<file path="src/rtl/pc_branch_ctrl_if.sv">
// ============================================================================
// pc_branch_ctrl_if : flag, branch-handshake and PC bus of pc_branch_ctrl
// Rev 1.0
// ============================================================================
`default_nettype none

interface pc_branch_ctrl_if #(
    parameter int unsigned PC_WIDTH  = 32,
    parameter int unsigned CNT_WIDTH = 16
);
    logic                 PC_EN;
    logic                 FLAG_WE;
    logic                 NF_IN;
    logic                 ZF_IN;
    logic                 BR_VALID;
    logic                 BR_READY;
    logic [2:0]           BR_COND;
    logic [PC_WIDTH-1:0]  BR_TARGET;
    logic [PC_WIDTH-1:0]  PC;
    logic                 PC_LOAD;
    logic                 BR_TAKEN;
    logic [CNT_WIDTH-1:0] TAKEN_CNT;
    logic [CNT_WIDTH-1:0] NTAKEN_CNT;

    modport master (
        output PC_EN, FLAG_WE, NF_IN, ZF_IN, BR_VALID, BR_COND, BR_TARGET,
        input  BR_READY, PC, PC_LOAD, BR_TAKEN, TAKEN_CNT, NTAKEN_CNT
    );

    modport slave (
        input  PC_EN, FLAG_WE, NF_IN, ZF_IN, BR_VALID, BR_COND, BR_TARGET,
        output BR_READY, PC, PC_LOAD, BR_TAKEN, TAKEN_CNT, NTAKEN_CNT
    );
endinterface

`default_nettype wire

</file>
<file path="src/rtl/pc_branch_ctrl.sv">
// ============================================================================
// pc_branch_ctrl : PC register, ALU flag latch and branch resolution unit.
// Optional taken/not-taken counters enabled by macro BRANCH_STATS_EN.
// Rev 1.0
// ============================================================================
`default_nettype none

module pc_branch_ctrl #(
    parameter int unsigned          PC_WIDTH  = 32,
    parameter int unsigned          PC_INC    = 4,
    parameter logic [PC_WIDTH-1:0]  RESET_PC  = '0,
    parameter int unsigned          CNT_WIDTH = 16
) (
    input  wire logic          CLK,
    input  wire logic          RST,
    pc_branch_ctrl_if.slave    bus
);

    localparam logic [2:0] c_NEVER  = 3'b000;
    localparam logic [2:0] c_BEQ    = 3'b001;
    localparam logic [2:0] c_BNE    = 3'b010;
    localparam logic [2:0] c_BLTZ   = 3'b011;
    localparam logic [2:0] c_BGEZ   = 3'b100;
    localparam logic [2:0] c_BGTZ   = 3'b101;
    localparam logic [2:0] c_BLEZ   = 3'b110;
    localparam logic [2:0] c_ALWAYS = 3'b111;

    typedef enum logic [0:0] {
        S_IDLE = 1'b0,
        S_WAIT = 1'b1
    } state_t;

    state_t              r_state;
    logic                r_br_ready;
    logic                r_nf;
    logic                r_zf;
    logic                r_flags_vld;
    logic [2:0]          r_cond;
    logic [PC_WIDTH-1:0] r_target;
    logic [PC_WIDTH-1:0] r_pc;
    logic                r_pc_load;
    logic                r_br_taken;

    logic                w_eff_n;
    logic                w_eff_z;
    logic                w_in_wait;
    logic [2:0]          w_sel_cond;
    logic [PC_WIDTH-1:0] w_sel_tgt;
    logic                w_flag_free;
    logic                w_can_resolve;
    logic                w_resolve;
    logic                w_capture;
    logic                w_cond_true;
    logic                w_taken;
    logic                w_consume;

    // Flags written this cycle bypass the latch so a same-cycle branch sees them
    assign w_eff_n       = bus.FLAG_WE ? bus.NF_IN : r_nf;
    assign w_eff_z       = bus.FLAG_WE ? bus.ZF_IN : r_zf;
    assign w_in_wait     = (r_state == S_WAIT);
    assign w_sel_cond    = w_in_wait ? r_cond   : bus.BR_COND;
    assign w_sel_tgt     = w_in_wait ? r_target : bus.BR_TARGET;
    assign w_flag_free   = (bus.BR_COND == c_NEVER) || (bus.BR_COND == c_ALWAYS);
    assign w_can_resolve = w_flag_free || r_flags_vld || bus.FLAG_WE;
    assign w_resolve     = w_in_wait ? bus.FLAG_WE : (bus.BR_VALID && w_can_resolve);
    assign w_capture     = !w_in_wait && bus.BR_VALID && !w_can_resolve;

    always_comb begin
        w_cond_true = 1'b0;
        case (w_sel_cond)
            c_NEVER:  w_cond_true = 1'b0;
            c_BEQ:    w_cond_true = w_eff_z;
            c_BNE:    w_cond_true = !w_eff_z;
            c_BLTZ:   w_cond_true = w_eff_n;
            c_BGEZ:   w_cond_true = !w_eff_n;
            c_BGTZ:   w_cond_true = !w_eff_n && !w_eff_z;
            c_BLEZ:   w_cond_true = w_eff_n || w_eff_z;
            c_ALWAYS: w_cond_true = 1'b1;
            default:  w_cond_true = 1'b0;
        endcase
    end

    assign w_taken   = w_resolve && w_cond_true;
    assign w_consume = w_resolve && (w_sel_cond != c_NEVER) && (w_sel_cond != c_ALWAYS);

    always_ff @(posedge CLK) begin
        if (RST) begin
            r_state     <= S_IDLE;
            r_br_ready  <= 1'b1;
            r_nf        <= 1'b0;
            r_zf        <= 1'b0;
            r_flags_vld <= 1'b0;
            r_cond      <= c_NEVER;
            r_target    <= '0;
            r_pc        <= RESET_PC;
            r_pc_load   <= 1'b0;
            r_br_taken  <= 1'b0;
        end else begin
            case (r_state)
                S_IDLE: begin
                    if (w_capture) begin
                        r_state    <= S_WAIT;
                        r_br_ready <= 1'b0;
                        r_cond     <= bus.BR_COND;
                        r_target   <= bus.BR_TARGET;
                    end
                end
                S_WAIT: begin
                    if (bus.FLAG_WE) begin
                        r_state    <= S_IDLE;
                        r_br_ready <= 1'b1;
                    end
                end
                default: begin
                    r_state    <= S_IDLE;
                    r_br_ready <= 1'b1;
                end
            endcase

            if (bus.FLAG_WE) begin
                r_nf <= bus.NF_IN;
                r_zf <= bus.ZF_IN;
            end
            // Consumption overrides a same-cycle flag write
            if (w_consume) begin
                r_flags_vld <= 1'b0;
            end else if (bus.FLAG_WE) begin
                r_flags_vld <= 1'b1;
            end

            if (w_taken) begin
                r_pc       <= w_sel_tgt;
                r_pc_load  <= 1'b1;
                r_br_taken <= 1'b1;
            end else if (bus.PC_EN) begin
                r_pc       <= r_pc + PC_WIDTH'(PC_INC);
                r_pc_load  <= 1'b1;
                r_br_taken <= 1'b0;
            end else begin
                r_pc_load  <= 1'b0;
                r_br_taken <= 1'b0;
            end
        end
    end

    assign bus.BR_READY = r_br_ready;
    assign bus.PC       = r_pc;
    assign bus.PC_LOAD  = r_pc_load;
    assign bus.BR_TAKEN = r_br_taken;

`ifdef BRANCH_STATS_EN
    logic [CNT_WIDTH-1:0] r_taken_cnt;
    logic [CNT_WIDTH-1:0] r_ntaken_cnt;

    always_ff @(posedge CLK) begin
        if (RST) begin
            r_taken_cnt  <= '0;
            r_ntaken_cnt <= '0;
        end else begin
            if (w_taken && (r_taken_cnt != '1)) begin
                r_taken_cnt <= r_taken_cnt + 1'b1;
            end
            if (w_resolve && !w_taken && (r_ntaken_cnt != '1)) begin
                r_ntaken_cnt <= r_ntaken_cnt + 1'b1;
            end
        end
    end

    assign bus.TAKEN_CNT  = r_taken_cnt;
    assign bus.NTAKEN_CNT = r_ntaken_cnt;
`else
    assign bus.TAKEN_CNT  = '0;
    assign bus.NTAKEN_CNT = '0;
`endif

endmodule

`default_nettype wire

</file>
<file path="src/flat_wrapper.sv">
// flat-port wrapper written by rule: the top's interface ports become plain ports
module pc_branch_ctrl_flat 
#(
    parameter int unsigned          PC_WIDTH  = 32,
    parameter int unsigned          PC_INC    = 4,
    parameter logic [PC_WIDTH-1:0]  RESET_PC  = '0,
    parameter int unsigned          CNT_WIDTH = 16
)
  (CLK, RST, bus_PC_EN, bus_FLAG_WE, bus_NF_IN, bus_ZF_IN, bus_BR_VALID, bus_BR_COND, bus_BR_TARGET, bus_BR_READY, bus_PC, bus_PC_LOAD, bus_BR_TAKEN, bus_TAKEN_CNT, bus_NTAKEN_CNT);
  pc_branch_ctrl_if #(.PC_WIDTH(PC_WIDTH), .CNT_WIDTH(CNT_WIDTH)) bus_i ();
  input  wire logic CLK;
  input  wire logic RST;
  input wire logic [$bits(bus_i.PC_EN)-1:0] bus_PC_EN;
  input wire logic [$bits(bus_i.FLAG_WE)-1:0] bus_FLAG_WE;
  input wire logic [$bits(bus_i.NF_IN)-1:0] bus_NF_IN;
  input wire logic [$bits(bus_i.ZF_IN)-1:0] bus_ZF_IN;
  input wire logic [$bits(bus_i.BR_VALID)-1:0] bus_BR_VALID;
  input wire logic [$bits(bus_i.BR_COND)-1:0] bus_BR_COND;
  input wire logic [$bits(bus_i.BR_TARGET)-1:0] bus_BR_TARGET;
  output wire logic [$bits(bus_i.BR_READY)-1:0] bus_BR_READY;
  output wire logic [$bits(bus_i.PC)-1:0] bus_PC;
  output wire logic [$bits(bus_i.PC_LOAD)-1:0] bus_PC_LOAD;
  output wire logic [$bits(bus_i.BR_TAKEN)-1:0] bus_BR_TAKEN;
  output wire logic [$bits(bus_i.TAKEN_CNT)-1:0] bus_TAKEN_CNT;
  output wire logic [$bits(bus_i.NTAKEN_CNT)-1:0] bus_NTAKEN_CNT;
  assign bus_i.PC_EN = bus_PC_EN;
  assign bus_i.FLAG_WE = bus_FLAG_WE;
  assign bus_i.NF_IN = bus_NF_IN;
  assign bus_i.ZF_IN = bus_ZF_IN;
  assign bus_i.BR_VALID = bus_BR_VALID;
  assign bus_i.BR_COND = bus_BR_COND;
  assign bus_i.BR_TARGET = bus_BR_TARGET;
  assign bus_BR_READY = bus_i.BR_READY;
  assign bus_PC = bus_i.PC;
  assign bus_PC_LOAD = bus_i.PC_LOAD;
  assign bus_BR_TAKEN = bus_i.BR_TAKEN;
  assign bus_TAKEN_CNT = bus_i.TAKEN_CNT;
  assign bus_NTAKEN_CNT = bus_i.NTAKEN_CNT;
  pc_branch_ctrl #(.PC_WIDTH(PC_WIDTH), .PC_INC(PC_INC), .RESET_PC(RESET_PC), .CNT_WIDTH(CNT_WIDTH)) u_core (.CLK(CLK), .RST(RST), .bus(bus_i));
endmodule
</file>
<file path="config.mk">
export PLATFORM = ihp-sg13g2
export DESIGN_NAME = pc_branch_ctrl_flat
export DESIGN_NICKNAME = d
export VERILOG_FILES = /design/src/rtl/pc_branch_ctrl_if.sv /design/src/rtl/pc_branch_ctrl.sv /design/src/flat_wrapper.sv
export SDC_FILE = /design/constraint.sdc
export NUM_CORES = 1
export LEC_CHECK = 0
export BUFFER_PORTS_ARGS = -buffer_cell sg13g2_buf_2
export CAP_MARGIN = 15
export CORE_MARGIN = 22
export CORE_UTILIZATION = 35
export DETAILED_ROUTE_END_ITERATION = 10
export PLACE_DENSITY = 0.54
export SETUP_SLACK_MARGIN = 0.2
export SLEW_MARGIN = 25
export SYNTH_ARGS = -nofsm -noshare
export SYNTH_HDL_FRONTEND = slang
export SYNTH_SLANG_ARGS = --single-unit
</file>
<file path="constraint.sdc">
create_clock -name CLK -period 1.93 [get_ports CLK]
set_input_delay 0.579 -clock CLK [delete_from_list [all_inputs] [get_ports CLK]]
set_output_delay 0.579 -clock CLK [all_outputs]
set_load 0.01 [all_outputs]
</file>
## Yosys cells after proc, flatten, opt, wreduce, memory -nomap -nowiden

Cells that the tools add are included.

- Bits in registers: 74
- Logic and storage cells: 62

- Add/sub/neg operators: 1
- Eq/ne operators: 11
- Muxes and demuxes: 17
- Bitwise operators: 1
- Reduce and logical (&&, ||, !) cells: 22

Operators with widths:

| operator | count |
|---|---|
| $mux 32 | 3 |
| $add 32x3->32 const B | 1 |
| $eq 3x3->1 const B | 5 |
| $mux 1 | 10 |
| $pmux 1 s8 | 1 |
| $logic_and 1x1->1 | 7 |
| $eq 3x2->1 const B | 2 |
| $logic_not 3->1 | 2 |
| $logic_not 1->1 | 4 |
| $logic_or 1x1->1 | 4 |
| $pmux 1 s2 | 2 |
| $reduce_and 2->1 | 2 |
| $eq 3x1->1 const B | 1 |
| $mux 3 | 1 |
| $ne 3x3->1 const B | 1 |
| $reduce_bool 3->1 | 1 |
| $ne 2x1->1 const B | 1 |
| $ne 2x2->1 const B | 1 |
| $reduce_bool 2->1 | 1 |
| $reduce_or 2->1 | 1 |
| $not 1->1 | 1 |

## Depth between registers and ports, before layout

Gate-level depths: netlist of the first run.

- Depth in word-level cells: 9
- Mapped depth: 10

## Worst setup path after synthesis of the first run

No wires, ideal clock.

- Kind: input -> register
- Start point: in bus_PC_EN
- End point: reg u_core.r_pc[26], in the netlist u_core.bus.PC[26]
- Arrival: 1.623 ns
- Data required time: 1.791 ns
- Setup slack: 0.168 ns
- Cell stages on the path: 8
- Path buffers: 2
- Cell sequence: nand4_1 > buf_1 > or4_1 > buf_2 > nor2_2 > nand4_1 > xor2_1 > a221oi_1

- Word-level cells in the longest chain between the ends: 1

Ends and longest elaborated chain:

| element | line | RTL |
|---|---|---|
| from (decl) | flat_wrapper.sv:13 | `input wire logic [$bits(bus_i.PC_EN)-1:0] bus_PC_EN;` |
| $reduce_bool 2->1 (no source line) | -- |  |
| to (signal assigned) | pc_branch_ctrl.sv:132 | `r_pc <= w_sel_tgt;` |
| to (signal assigned) | pc_branch_ctrl.sv:136 | `r_pc <= r_pc + PC_WIDTH'(PC_INC);` |
| to (decl) | pc_branch_ctrl.sv:40 | `logic [PC_WIDTH-1:0] r_pc;` |

Every way passes these cells.
A chain may end at the register's enable or synchronous reset.

## Final worst setup path of the first run

- Start point: in bus_FLAG_WE
- End point: reg u_core.r_pc[28], in the netlist u_core.bus.PC[28]

- Word-level cells in the longest chain between the ends: 6

Ends and longest elaborated chain:

| element | line | RTL |
|---|---|---|
| from (decl) | flat_wrapper.sv:14 | `input wire logic [$bits(bus_i.FLAG_WE)-1:0] bus_FLAG_WE;` |
| $mux 1 (on tied branches) | -- |  |
| $logic_not 1->1 (on tied branches) | pc_branch_ctrl.sv:75, pc_branch_ctrl.sv:76, pc_branch_ctrl.sv:73 |  |
| $logic_and 1x1->1 | pc_branch_ctrl.sv:76 | `c_BGTZ: w_cond_true = !w_eff_n && !w_eff_z;` |
| $pmux 1 s8 | pc_branch_ctrl.sv:70 | `case (w_sel_cond)` |
| $logic_and 1x1->1 (*) | pc_branch_ctrl.sv:83 | `assign w_taken = w_resolve && w_cond_true;` |
| $mux 32 or $reduce_bool 2->1 (tied branches) | -- |  |

Mark *: on every way between the ends. The rest lies on a longest branch, timed or not.

==> results.sh, run 1 <==
export IMPL_status="finished with violations"
export IMPL_violations="fanout limit"
export IMPL_pin_count=109
export IMPL_wl_um=17270
export IMPL_r2r_slack_ns=0.36
export IMPL_drtIter0Drc=168
export IMPL_area_growth_pct=28.11
export IMPL_setup_ws_ns=0.2893
export IMPL_die_area_um2=37230
export IMPL_finalCritPeriodShare_pct=85.01
export IMPL_ys_seq_elements=74
export IMPL_yosysMostFrequentCell="nand2_1"
export IMPL_start_util_pct=35.40
export IMPL_rsz0062_at_grt="no"
export IMPL_clockBufferDepth=2
export IMPL_fin_cells=676
export IMPL_report_final_slew_viol_count=0
export IMPL_clock_latency_ns=0.29
export IMPL_dr_total_vias=3658
export IMPL_fin_skew_ns=0.006637
export IMPL_intPower_mw=3.679
export IMPL_final_fill_count=1329
export IMPL_combPwrFrac_pct=10.7
export IMPL_multi_input_area_um2=3496
export IMPL_postSynthAreaPerCell_um2=16.25
export IMPL_min_path_type="register to register"
export IMPL_drcViolationCount=0
export IMPL_path_cells="buf_2, mux2_1, a21o_1, a221oi_1, or3_1, nand2_2, buf_4, buf_1, a221oi_1"
export IMPL_relSlewSlack_pct=85.76
export IMPL_finalSetupViolCount=0
export IMPL_cp_top_family="compound AO/OA/AOI/OAI gates"
export IMPL_slowest_stage="mux2_1"
export IMPL_rr_worst_depth=6
export IMPL_synth_area_leaders="dfrbpq_1 (47%), mux2_1 (8.2%), nand2_1 (7.8%)"
export IMPL_floorplan_die_height_um=193.0
export IMPL_path_clk_slew_ns=0.03
export IMPL_fin_crit_ns=1.641
export IMPL_arrival_ns=1.79
export IMPL_drt_pass1_iter_count=4
export IMPL_die_x_um=193.0
export IMPL_netlist_top_cells_count="nand2_1 (83), dfrbpq_1 (74), buf_1 (63), a21oi_1 (42), nor3_1 (37)"
export IMPL_timing_fmax_ghz=0.6095
export IMPL_seq_area_um2=3627
export IMPL_hold_viol=0
export IMPL_min_delay_path_depth=2
export IMPL_viasPerCell=5.411
export IMPL_cts_setup_buffers=0
export IMPL_ant_nets=0
export IMPL_tritoncts="built"
export IMPL_maxCapViolCount=0
export IMPL_cts_resized=0
export IMPL_cts_root_buf="buf_8"
export IMPL_core_rowCount=39
export IMPL_total_power_mw=4.529
export IMPL_cts_buffers=17
export IMPL_taps=0
export IMPL_track_usage_pct=6.328
export IMPL_p_sw_uw=849.0
export IMPL_worst_pin_slew_ns=0.3570
export IMPL_core_um2=21940
export IMPL_dpl_cell_count=653
export IMPL_worstSetupEndpointType="register"
export IMPL_place_ws_ns=-0.01033
export IMPL_insertedDiodeCount=0
export IMPL_synth_yosys_seq_area_share_pct=46.68
export IMPL_ys_warn_count=1
export IMPL_synth_flop_cell="dfrbpq_1"
export IMPL_p_sw_share_pct=18.75
export IMPL_antenna_found_initial=0
export IMPL_cpMostUsedCell="a221oi_1"
export IMPL_cts_hold_fix_buffers=0
export IMPL_yosysTopAreaCellShare_pct=46.68
export IMPL_startpoint_type="input pin"
export IMPL_cts_max_level=4
export IMPL_syn_area_um2=7766
export IMPL_final_nets=714
export IMPL_crit_required_ns=2.08
export IMPL_critical_path_max_stage_delay_ns=0.23
export IMPL_cp_depth=9
export IMPL_hpwl_um=14050
export IMPL_drv_fanout=1
export IMPL_utilization_pct=45.35
export IMPL_grt_pass1_wl_um=26050
export IMPL_grt_overflow_total=0
export IMPL_power_frac_seq_pct=50.4
export IMPL_worst_path_buf_inv=3
export IMPL_drive_gt1_share_pct=15.98
export IMPL_path_max_fanout=7
export IMPL_power_leakage_nw=800.1
export IMPL_wl_per_cell_um=25.54
export IMPL_powerDensity_nw_per_um2=455.3
export IMPL_pwr_share_clk_pct=38.9
export IMPL_cts_sinks=74
export IMPL_crit_type="input pin to register"
export IMPL_peakVddDrop_v=0.01605
export IMPL_synth_cells=478
export IMPL_port_buffers=76
export IMPL_grt_pass1_vias=3955
export IMPL_grt_max_degree=17
export IMPL_gp_congestion=0.5547
export IMPL_synth_cell_types=33
export IMPL_yosys_area_top_type="dfrbpq_1"
## power groups by stage
stage	Clock, mW	Combinational (mW)	Sequential, mW
after floorplan	0	0.294	2.30
after detailed placement	0	0.484	2.30
after CTS	1.79	0.486	2.28
after global placement	0	0.480	2.30
final	1.76	0.486	2.28
after global routing	1.86	0.543	2.29
## final cells by class
cell class / count / area share, %
Multi-Input combinational cell: 321 / 35.14
Clock buffer: 17 / 7.532
Timing Repair Buffer: 142 / 12.26
Tie cell: 106 / 7.733
Clock inverter: 6 / 0.3283
Inverter: 10 / 0.5471
Sequential cell: 74 / 36.46
## metrics by stage
stage | hold WS, ns | instance area (um2) | TNS [ns]
after global placement | 0.2846 | 9161 | 0
after floorplan | 0.2777 | 8522 | 0
after detailed placement | 0.2902 | 9161 | -0.01033
final | 0.2951 | 9948 | 0
after global routing | 0.3135 | 9948 | 0
after CTS | 0.2982 | 9943 | 0
## worst min-delay path, delay by kind of cell, from the launching register on
kind / cells / cell delay [ns]
AO/OA/AOI/OAI: 1 / 0.05
AND/OR/NAND/NOR: 1 / 0.04
flip-flops: 1 / 0.17
## registers in the layout, summed over array words and instances (netlist names)
signal               cells
u_core.r_flags_vld       1
u_core.bus.PC           32
u_core.bus.PC_LOAD       1
u_core.r_nf              1
u_core.bus.BR_TAKEN      1
u_core.r_zf              1
u_core.r_cond            3
u_core.r_target         32
u_core.r_state           1
u_core.bus.BR_READY      1
## kinds of logic after synthesis
family | after synthesis | synth area share [%]
xor gates and xnor gates | 29 | 5.421
AOI/OAI and AO/OA | 86 | 12.57
other | 2 | 0.1869
and+or+nand+nor | 171 | 18.83
muxes | 35 | 8.178
buffers and inverters | 81 | 8.131
DFF | 74 | 46.68
## routing by layer
layer | share of wire, % | wire [um] | track usage [%] | up-vias
Metal1 | - | - | - | 2003
Metal2 | 53 | 9219 | 15.41 | 1638
Metal3 | 46 | 7984 | 10.46 | 17
Metal4 | 0.36 | 63 | 0 | 0
Metal5 | 0 | 0 | 0 | -
## placed cells by master, fill, tap and decap left out, types with 8 or more instances in the layout
master / netlist / final
nand2_1: 83 / 83
nor3_1: 37 / 37
nand4_1: 8 / 8
mux2_1: 35 / 34
nand3_1: 13 / 13
dfrbpq_1: 74 / 73
a21oi_1: 42 / 42
tiehi: 1 / 74
tielo: 1 / 32
inv_1: 10 / 16
xnor2_1: 13 / 13
a221oi_1: 35 / 35
buf_2: 1 / 79
buf_1: 63 / 58
xor2_1: 16 / 16
buf_16: 0 / 16
## path summary, 6_finish.rpt
kind                                     from                                to
min          u_core.r_target[14]$_SDFFE_PP0P_  u_core.r_target[14]$_SDFFE_PP0P_
min reg2reg  u_core.r_target[14]$_SDFFE_PP0P_  u_core.r_target[14]$_SDFFE_PP0P_
max reg2reg     u_core.bus.PC[5]$_SDFFE_PP0P_    u_core.bus.PC[26]$_SDFFE_PP0P_
max                               bus_FLAG_WE    u_core.bus.PC[28]$_SDFFE_PP0P_
(Power assumes the default switching activity.)
==> run 2, diff against run 1 <==
--- a/config.mk
+++ b/config.mk
@@ -5,6 +5,7 @@
 export SDC_FILE = /design/constraint.sdc
 export NUM_CORES = 1
 export LEC_CHECK = 0
+export ABC_AREA = 1
 export BUFFER_PORTS_ARGS = -buffer_cell sg13g2_buf_2
 export CAP_MARGIN = 15
 export CORE_MARGIN = 22
==> run 2 against run 1 <==
The flow finishes with violations (fanout limit, setup timing). Cell count is 16% higher. Hold slack lost 0.011 ns. First-iteration DRC count is 4.8% higher. Die area is 1.8% lower. Critical path depth grew 7. Via count grew 10%. Largest power group unchanged. Sequential cell count unchanged. Critical path type is now register to register.
==> results.sh, run 2 <==
export IMPL_area_growth_pct=34.58
export IMPL_intPower_mw=3.687
export IMPL_peakVddDrop_v=0.009721
export IMPL_place_ws_ns=-0.2727
export IMPL_finalCritPeriodShare_pct=111.4
export IMPL_mostFrequentLayoutCell="buf_2"
export IMPL_core_um2=21100
export IMPL_dr_total_vias=4029
export IMPL_insertedDiodeCount=0
export IMPL_die_area_um2=36550
export IMPL_synth_cell_types=22
export IMPL_synth_area_leaders="dfrbpq_1 (48%), a21oi_1 (10%), o21ai_1 (9.1%)"
export IMPL_worstSetupEndpointType="register"
export IMPL_cp_top_family="simple AND/OR/NAND/NOR gates"
export IMPL_total_power_mw=4.579
export IMPL_drt_pass1_iter_count=4
export IMPL_cts_root_buf="buf_8"
export IMPL_dpl_cell_count=748
export IMPL_synth_yosys_seq_area_share_pct=47.81
export IMPL_hold_viol=0
export IMPL_syn_area_um2=7582
export IMPL_grt_pass1_vias=4105
export IMPL_combPwrFrac_pct=11.2
export IMPL_tritoncts="built"
export IMPL_clock_latency_ns=0.30
export IMPL_p_sw_uw=891.3
export IMPL_cts_hold_fix_buffers=0
export IMPL_pin_count=109
export IMPL_viasPerCell=5.132
export IMPL_drive_gt1_share_pct=17.71
export IMPL_violations="fanout limit, setup timing"
export IMPL_yosysMostFrequentCell="a21oi_1"
export IMPL_synth_flop_cell="dfrbpq_1"
export IMPL_setup_ws_ns=-0.2207
export IMPL_path_max_fanout=3
export IMPL_power_leakage_nw=720.7
export IMPL_core_rowCount=38
export IMPL_maxCapViolCount=0
export IMPL_cts_buffers=17
export IMPL_grt_overflow_total=0
export IMPL_arrival_ns=2.31
export IMPL_powerDensity_nw_per_um2=448.7
export IMPL_path_clk_slew_ns=0.03
export IMPL_final_cell_mix="buf_2 (86), a21oi_1 (84), buf_1 (78)"
export IMPL_taps=0
export IMPL_drcViolationCount=0
export IMPL_fin_cells=785
export IMPL_wl_per_cell_um=22.97
export IMPL_postSynthAreaPerCell_um2=13.74
export IMPL_yosysTopAreaCellShare_pct=47.81
export IMPL_slowest_stage="nand4_1"
export IMPL_path_cells="nand3_1, nor3_2, nand4_1, nor3_2, nand4_1, nor3_2, nand4_1, buf_2, nor3_2, nand4_1, nor3_2, buf_2, nand2_2, nand2b_1, nand3_1, a21oi_1"
export IMPL_final_nets=823
export IMPL_cpMostUsedCell="nor3_2"
export IMPL_antenna_found_initial=0
export IMPL_crit_required_ns=2.09
export IMPL_synth_cells=552
export IMPL_crit_type="register to register"
export IMPL_grt_max_degree=17
export IMPL_drtIter0Drc=176
export IMPL_timing_fmax_ghz=0.4650
export IMPL_pwr_share_clk_pct=38.9
export IMPL_grt_pass1_wl_um=28050
export IMPL_cts_max_level=4
export IMPL_ys_seq_elements=74
export IMPL_critical_path_max_stage_delay_ns=0.20
export IMPL_fin_skew_ns=0.005832
export IMPL_min_path_type="register to register"
export IMPL_port_buffers=76
export IMPL_floorplan_die_height_um=191.2
export IMPL_ant_nets=0
export IMPL_clockBufferDepth=2
export IMPL_rsz0062_at_grt="yes"
export IMPL_report_final_slew_viol_count=0
export IMPL_startpoint_type="register"
export IMPL_final_fill_count=1345
export IMPL_power_frac_seq_pct=49.9
export IMPL_netlist_top_cells_count="a21oi_1 (85), o21ai_1 (76), dfrbpq_1 (74), inv_1 (69), nand2_1 (66)"
export IMPL_yosys_area_top_type="dfrbpq_1"
export IMPL_p_sw_share_pct=19.46
export IMPL_relSlewSlack_pct=91.77
export IMPL_worst_pin_slew_ns=0.2064
export IMPL_worst_path_buf_inv=2
export IMPL_fin_crit_ns=2.151
export IMPL_wl_um=18030
export IMPL_hpwl_um=14390
export IMPL_finalSetupViolCount=9
export IMPL_drv_fanout=1
export IMPL_gp_congestion=0.5330
export IMPL_status="finished with violations"
export IMPL_track_usage_pct=6.841
export IMPL_cts_sinks=74
export IMPL_start_util_pct=35.94
export IMPL_die_x_um=191.2
export IMPL_ys_warn_count=1
-- run 2: repair_timing --
action | 4_1_cts | 5_1_grt
setup buffers | 6 | 8
resized for setup | 11 | 17
pin swaps | 0 | 9
setup endpoints to repair | 17 | 21
-- run 2: path summary, 6_finish.rpt --
check | startpoint | endpoint | slack (ns) | cells past startpoint
max reg2reg | u_core.bus.PC[3]$_SDFFE_PP0P_ | u_core.bus.PC[30]$_SDFFE_PP0P_ | -0.22 | 16
max | u_core.bus.PC[3]$_SDFFE_PP0P_ | u_core.bus.PC[30]$_SDFFE_PP0P_ | -0.22 | 16
min reg2reg | u_core.bus.PC[0]$_SDFFE_PP0P_ | u_core.bus.PC[0]$_SDFFE_PP0P_ | 0.28 | 2
min | u_core.bus.PC[0]$_SDFFE_PP0P_ | u_core.bus.PC[0]$_SDFFE_PP0P_ | 0.28 | 2
-- run 2: routing by layer --
layer | wire length, um | global-route usage, % | vias to the layer above
Metal2 | 9720 | 17.28 | 1749
Metal3 | 7930 | 10.79 | 61
Metal1 | - | - | 2217
Metal5 | 6 | 0 | -
Metal4 | 373 | 0.02456 | 2
-- run 2: per-stage QoR --
stage / TNS (ns) / area (um2) / hold slack [ns] / utilization [%]
after floorplan: -1.123 / 8415 / 0.2660 / -
after global placement: -0.2920 / 9210 / 0.2769 / 43.65
after detailed placement: -2.305 / 9224 / 0.2795 / 43.72
after CTS: -0.7143 / 10090 / 0.2880 / 47.81
after global routing: -3.541 / 10200 / 0.3036 / 48.37
final: -1.419 / 10200 / 0.2843 / 48.37
-- run 2: layout make-up --
type	count	area, um2	area share, %
sequential	74	3631	35.58
multi-input combinational	341	3123	30.60
timing repair buffer	172	1508	14.78
tie	106	769.3	7.539
clock buffer	17	749.3	7.344
inverter	69	391.9	3.841
clock inverter	6	32.66	0.3201
-- run 2: kinds of logic (layout without fill, tap and decap cells) --
group / after synthesis / after routing / synth area share, %
XOR/XNOR: 7 / 7 / 1.340
flip-flops: 74 / 74 / 47.81
AND/OR/NAND/NOR: 151 / 151 / 16.49
other: 2 / 106 / 0.1914
buffers and inverters: 135 / 264 / 11.37
AO/OA/AOI/OAI: 183 / 183 / 22.80
-- run 2: power by group through the flow --
stage          logic [mW]  clock network, mW  registers (mW)
2_1_floorplan       0.293                  0            2.31
5_1_grt             0.584               1.88            2.30
6_report            0.512               1.78            2.29
3_5_place_dp        0.496                  0            2.30
4_1_cts             0.505               1.82            2.29
3_3_place_gp        0.488                  0            2.30
-- run 2: worst reg2reg max path, delay by kind of cell, from the launching register on --
kind                   cells  stage delay [ns]
AO/OA/AOI/OAI              1             0.08
buffers and inverters      2             0.24
flip-flops                 1             0.18
AND/OR/NAND/NOR           13             1.52
==> run 3, diff against run 2 <==
--- a/config.mk
+++ b/config.mk
@@ -12,6 +12,7 @@
 export CORE_UTILIZATION = 35
 export DETAILED_ROUTE_END_ITERATION = 10
 export PLACE_DENSITY = 0.54
+export RECOVER_POWER = 100
 export SETUP_SLACK_MARGIN = 0.2
 export SLEW_MARGIN = 25
 export SYNTH_ARGS = -nofsm -noshare
==> run 3 against run 2 <==
The flow still finishes with violations (fanout limit, setup timing). Sequential cell count is the same. Clock skew is essentially flat. Global-route usage is the same. Non-clock buffer count is the same. Hold slack lost 0.0010 ns. Wire length shrank 0.35%. Register-to-register slack is essentially flat. Critical endpoint unchanged. Highest routed layer is now Metal4.
==> results.sh, run 3 (synthesis results as in run 2) <==
export IMPL_tritoncts="built"
export IMPL_startpoint_type="register"
export IMPL_tns_ns=-1.420
export IMPL_fin_crit_ns=2.152
export IMPL_r2r_slack_ns=-0.22
export IMPL_core_rowCount=38
export IMPL_viasPerCell=5.115
export IMPL_cts_buffers=17
export IMPL_core_um2=21100
export IMPL_finalCritPeriodShare_pct=111.5
export IMPL_rsz0062_at_grt="yes"
export IMPL_min_from="u_core.bus.PC[0]$_SDFFE_PP0P_"
export IMPL_dpl_cell_count=748
export IMPL_critical_path_max_stage_delay_ns=0.20
export IMPL_drcViolationCount=0
export IMPL_drive_gt1_share_pct=12.36
export IMPL_grt_pass1_vias=4105
export IMPL_maxCapViolCount=0
export IMPL_crit_type="register to register"
export IMPL_cts_hold_fix_buffers=0
export IMPL_grt_max_degree=17
export IMPL_powerDensity_nw_per_um2=451.3
export IMPL_finalSetupViolCount=9
export IMPL_mostFrequentLayoutCell="buf_1"
export IMPL_drv_fanout=1
export IMPL_worstSetupEndpointType="register"
export IMPL_worst_pin_slew_ns=0.2153
export IMPL_die_area_um2=36550
export IMPL_timing_fmax_ghz=0.4646
export IMPL_antenna_found_initial=0
export IMPL_drt_pass1_iter_count=6
export IMPL_path_cells="nand3_1, nor3_2, nand4_1, nor3_2, nand4_1, nor3_2, nand4_1, buf_2, nor3_2, nand4_1, nor3_2, buf_2, nand2_2, nand2b_1, nand3_1, a21oi_1"
export IMPL_final_fill_count=1365
export IMPL_floorplan_die_height_um=191.2
export IMPL_drtIter0Drc=143
export IMPL_total_power_mw=4.549
export IMPL_relSlewSlack_pct=91.41
export IMPL_grt_overflow_total=0
export IMPL_placed_cell_area_um2=9224
export IMPL_clock_latency_ns=0.30
export IMPL_gp_congestion=0.5330
export IMPL_rr_worst_depth=16
export IMPL_reg2reg_to="u_core.bus.PC[30]$_SDFFE_PP0P_"
export IMPL_report_final_slew_viol_count=0
export IMPL_min_delay_path_depth=2
export IMPL_violations="fanout limit, setup timing"
export IMPL_timing_rr_start="u_core.bus.PC[3]$_SDFFE_PP0P_"
export IMPL_port_buffers=76
export IMPL_wl_um=17970
export IMPL_hold_path_endpoint="u_core.bus.PC[0]$_SDFFE_PP0P_"
export IMPL_fin_cells=785
export IMPL_utilization_pct=47.77
export IMPL_power_leakage_nw=721.2
export IMPL_hpwl_um=14390
export IMPL_dr_total_vias=4015
export IMPL_fin_area_um2=10080
export IMPL_start_util_pct=35.94
export IMPL_taps=0
export IMPL_final_cell_mix="buf_1 (118), a21oi_1 (84), o21ai_1 (76)"
export IMPL_crit_required_ns=2.09
export IMPL_status="finished with violations"
export IMPL_cts_root_buf="buf_8"
export IMPL_grt_pass1_wl_um=28050
export IMPL_cts_sinks=74
export IMPL_cpMostUsedCell="nor3_2"
export IMPL_fin_skew_ns=0.006211
export IMPL_clockBufferDepth=2
export IMPL_final_nets=823
export IMPL_min_path_type="register to register"
export IMPL_multi_input_area_um2=3119
export IMPL_path_max_fanout=3
export IMPL_slowest_stage="nand4_1"
export IMPL_pin_count=109
export IMPL_hold_viol=0
export IMPL_path_clk_slew_ns=0.03
export IMPL_die_x_um=191.2
export IMPL_wl_per_cell_um=22.89
export IMPL_setup_ws_ns=-0.2223
export IMPL_area_growth_pct=32.93
export IMPL_cts_max_level=4
export IMPL_seq_area_um2=3631
export IMPL_ant_nets=0
export IMPL_arrival_ns=2.31
export IMPL_peakVddDrop_v=0.009736
export IMPL_track_usage_pct=6.841
export IMPL_insertedDiodeCount=0
==> run 3: cell types whose count changed in the layout (fill, tap and decap cells not counted) <==
cell           previous run  this run
nand2_2                   5         4
buf_4                     3         1
buf_1                    78       118
nand2_1                  61        62
buf_2                    86        50
buf_8                     6         3
dlygate4sd1_1             0         1
==> run 3: final cells by class <==
type | count | share of cell area (%)
clock inverter | 6 | 0.3240
inverter | 69 | 3.888
multi-input combinational | 341 | 30.95
clock buffer | 17 | 7.435
timing repair buffer | 172 | 13.75
sequential | 74 | 36.02
tie | 106 | 7.633
==> run 3: power by group <==
part	internal, mW	switching, mW
combinational	0.178	0.305
sequential	2.24	0.0484
clock	1.25	0.533
==> run 3: how the worst max path moves through the flow <==
stage | cells after the start | end | from | slack (ns)
after detailed placement | 15 | u_core.bus.PC[3]$_SDFFE_PP0P_ | bus_BR_COND[0] | -0.27
after global placement | 15 | u_core.bus.PC[30]$_SDFFE_PP0P_ | u_core.bus.PC[4]$_SDFFE_PP0P_ | -0.07
final | 16 | u_core.bus.PC[30]$_SDFFE_PP0P_ | u_core.bus.PC[3]$_SDFFE_PP0P_ | -0.22
after CTS | 15 | u_core.bus.PC[30]$_SDFFE_PP0P_ | u_core.bus.PC[3]$_SDFFE_PP0P_ | -0.13
after floorplan | 14 | u_core.bus.PC[31]$_SDFFE_PP0P_ | u_core.bus.PC[3]$_SDFFE_PP0P_ | -0.28
after global routing | 16 | u_core.bus.PC[30]$_SDFFE_PP0P_ | u_core.bus.PC[4]$_SDFFE_PP0P_ | -0.46
==> run 3: what timing repair did <==
| action | 4_1_cts | 5_1_grt |
|---|---|---|
| gates resized for setup | 11 | 17 |
| pin swaps | 0 | 9 |
| setup endpoints to repair | 17 | 21 |
| setup buffers | 6 | 8 |
==> run 3: worst max-delay path, delay by kind of cell, from the launching register on <==
family	cells	cell delay (ns)
simple gates	13	1.51
buf+inv	2	0.24
flops	1	0.18
compound gates	1	0.08
==> run 3: per-layer routing <==
layer / routed length [um] / vias up / global-route usage (%) / share of wire, %
Metal4: 363 / 0 / 0.02456 / 2.0
Metal5: 0 / - / 0 / 0
Metal1: - / 2219 / - / -
Metal3: 7913 / 71 / 10.79 / 44
Metal2: 9691 / 1725 / 17.28 / 54
==> run 3: metrics by stage <==
stage	setup WS, ns	hold WS (ns)
after floorplan	-0.2800	0.2660
after global placement	-0.07266	0.2769
after detailed placement	-0.2727	0.2795
after CTS	-0.1314	0.2880
after global routing	-0.4638	0.3036
final	-0.2223	0.2833
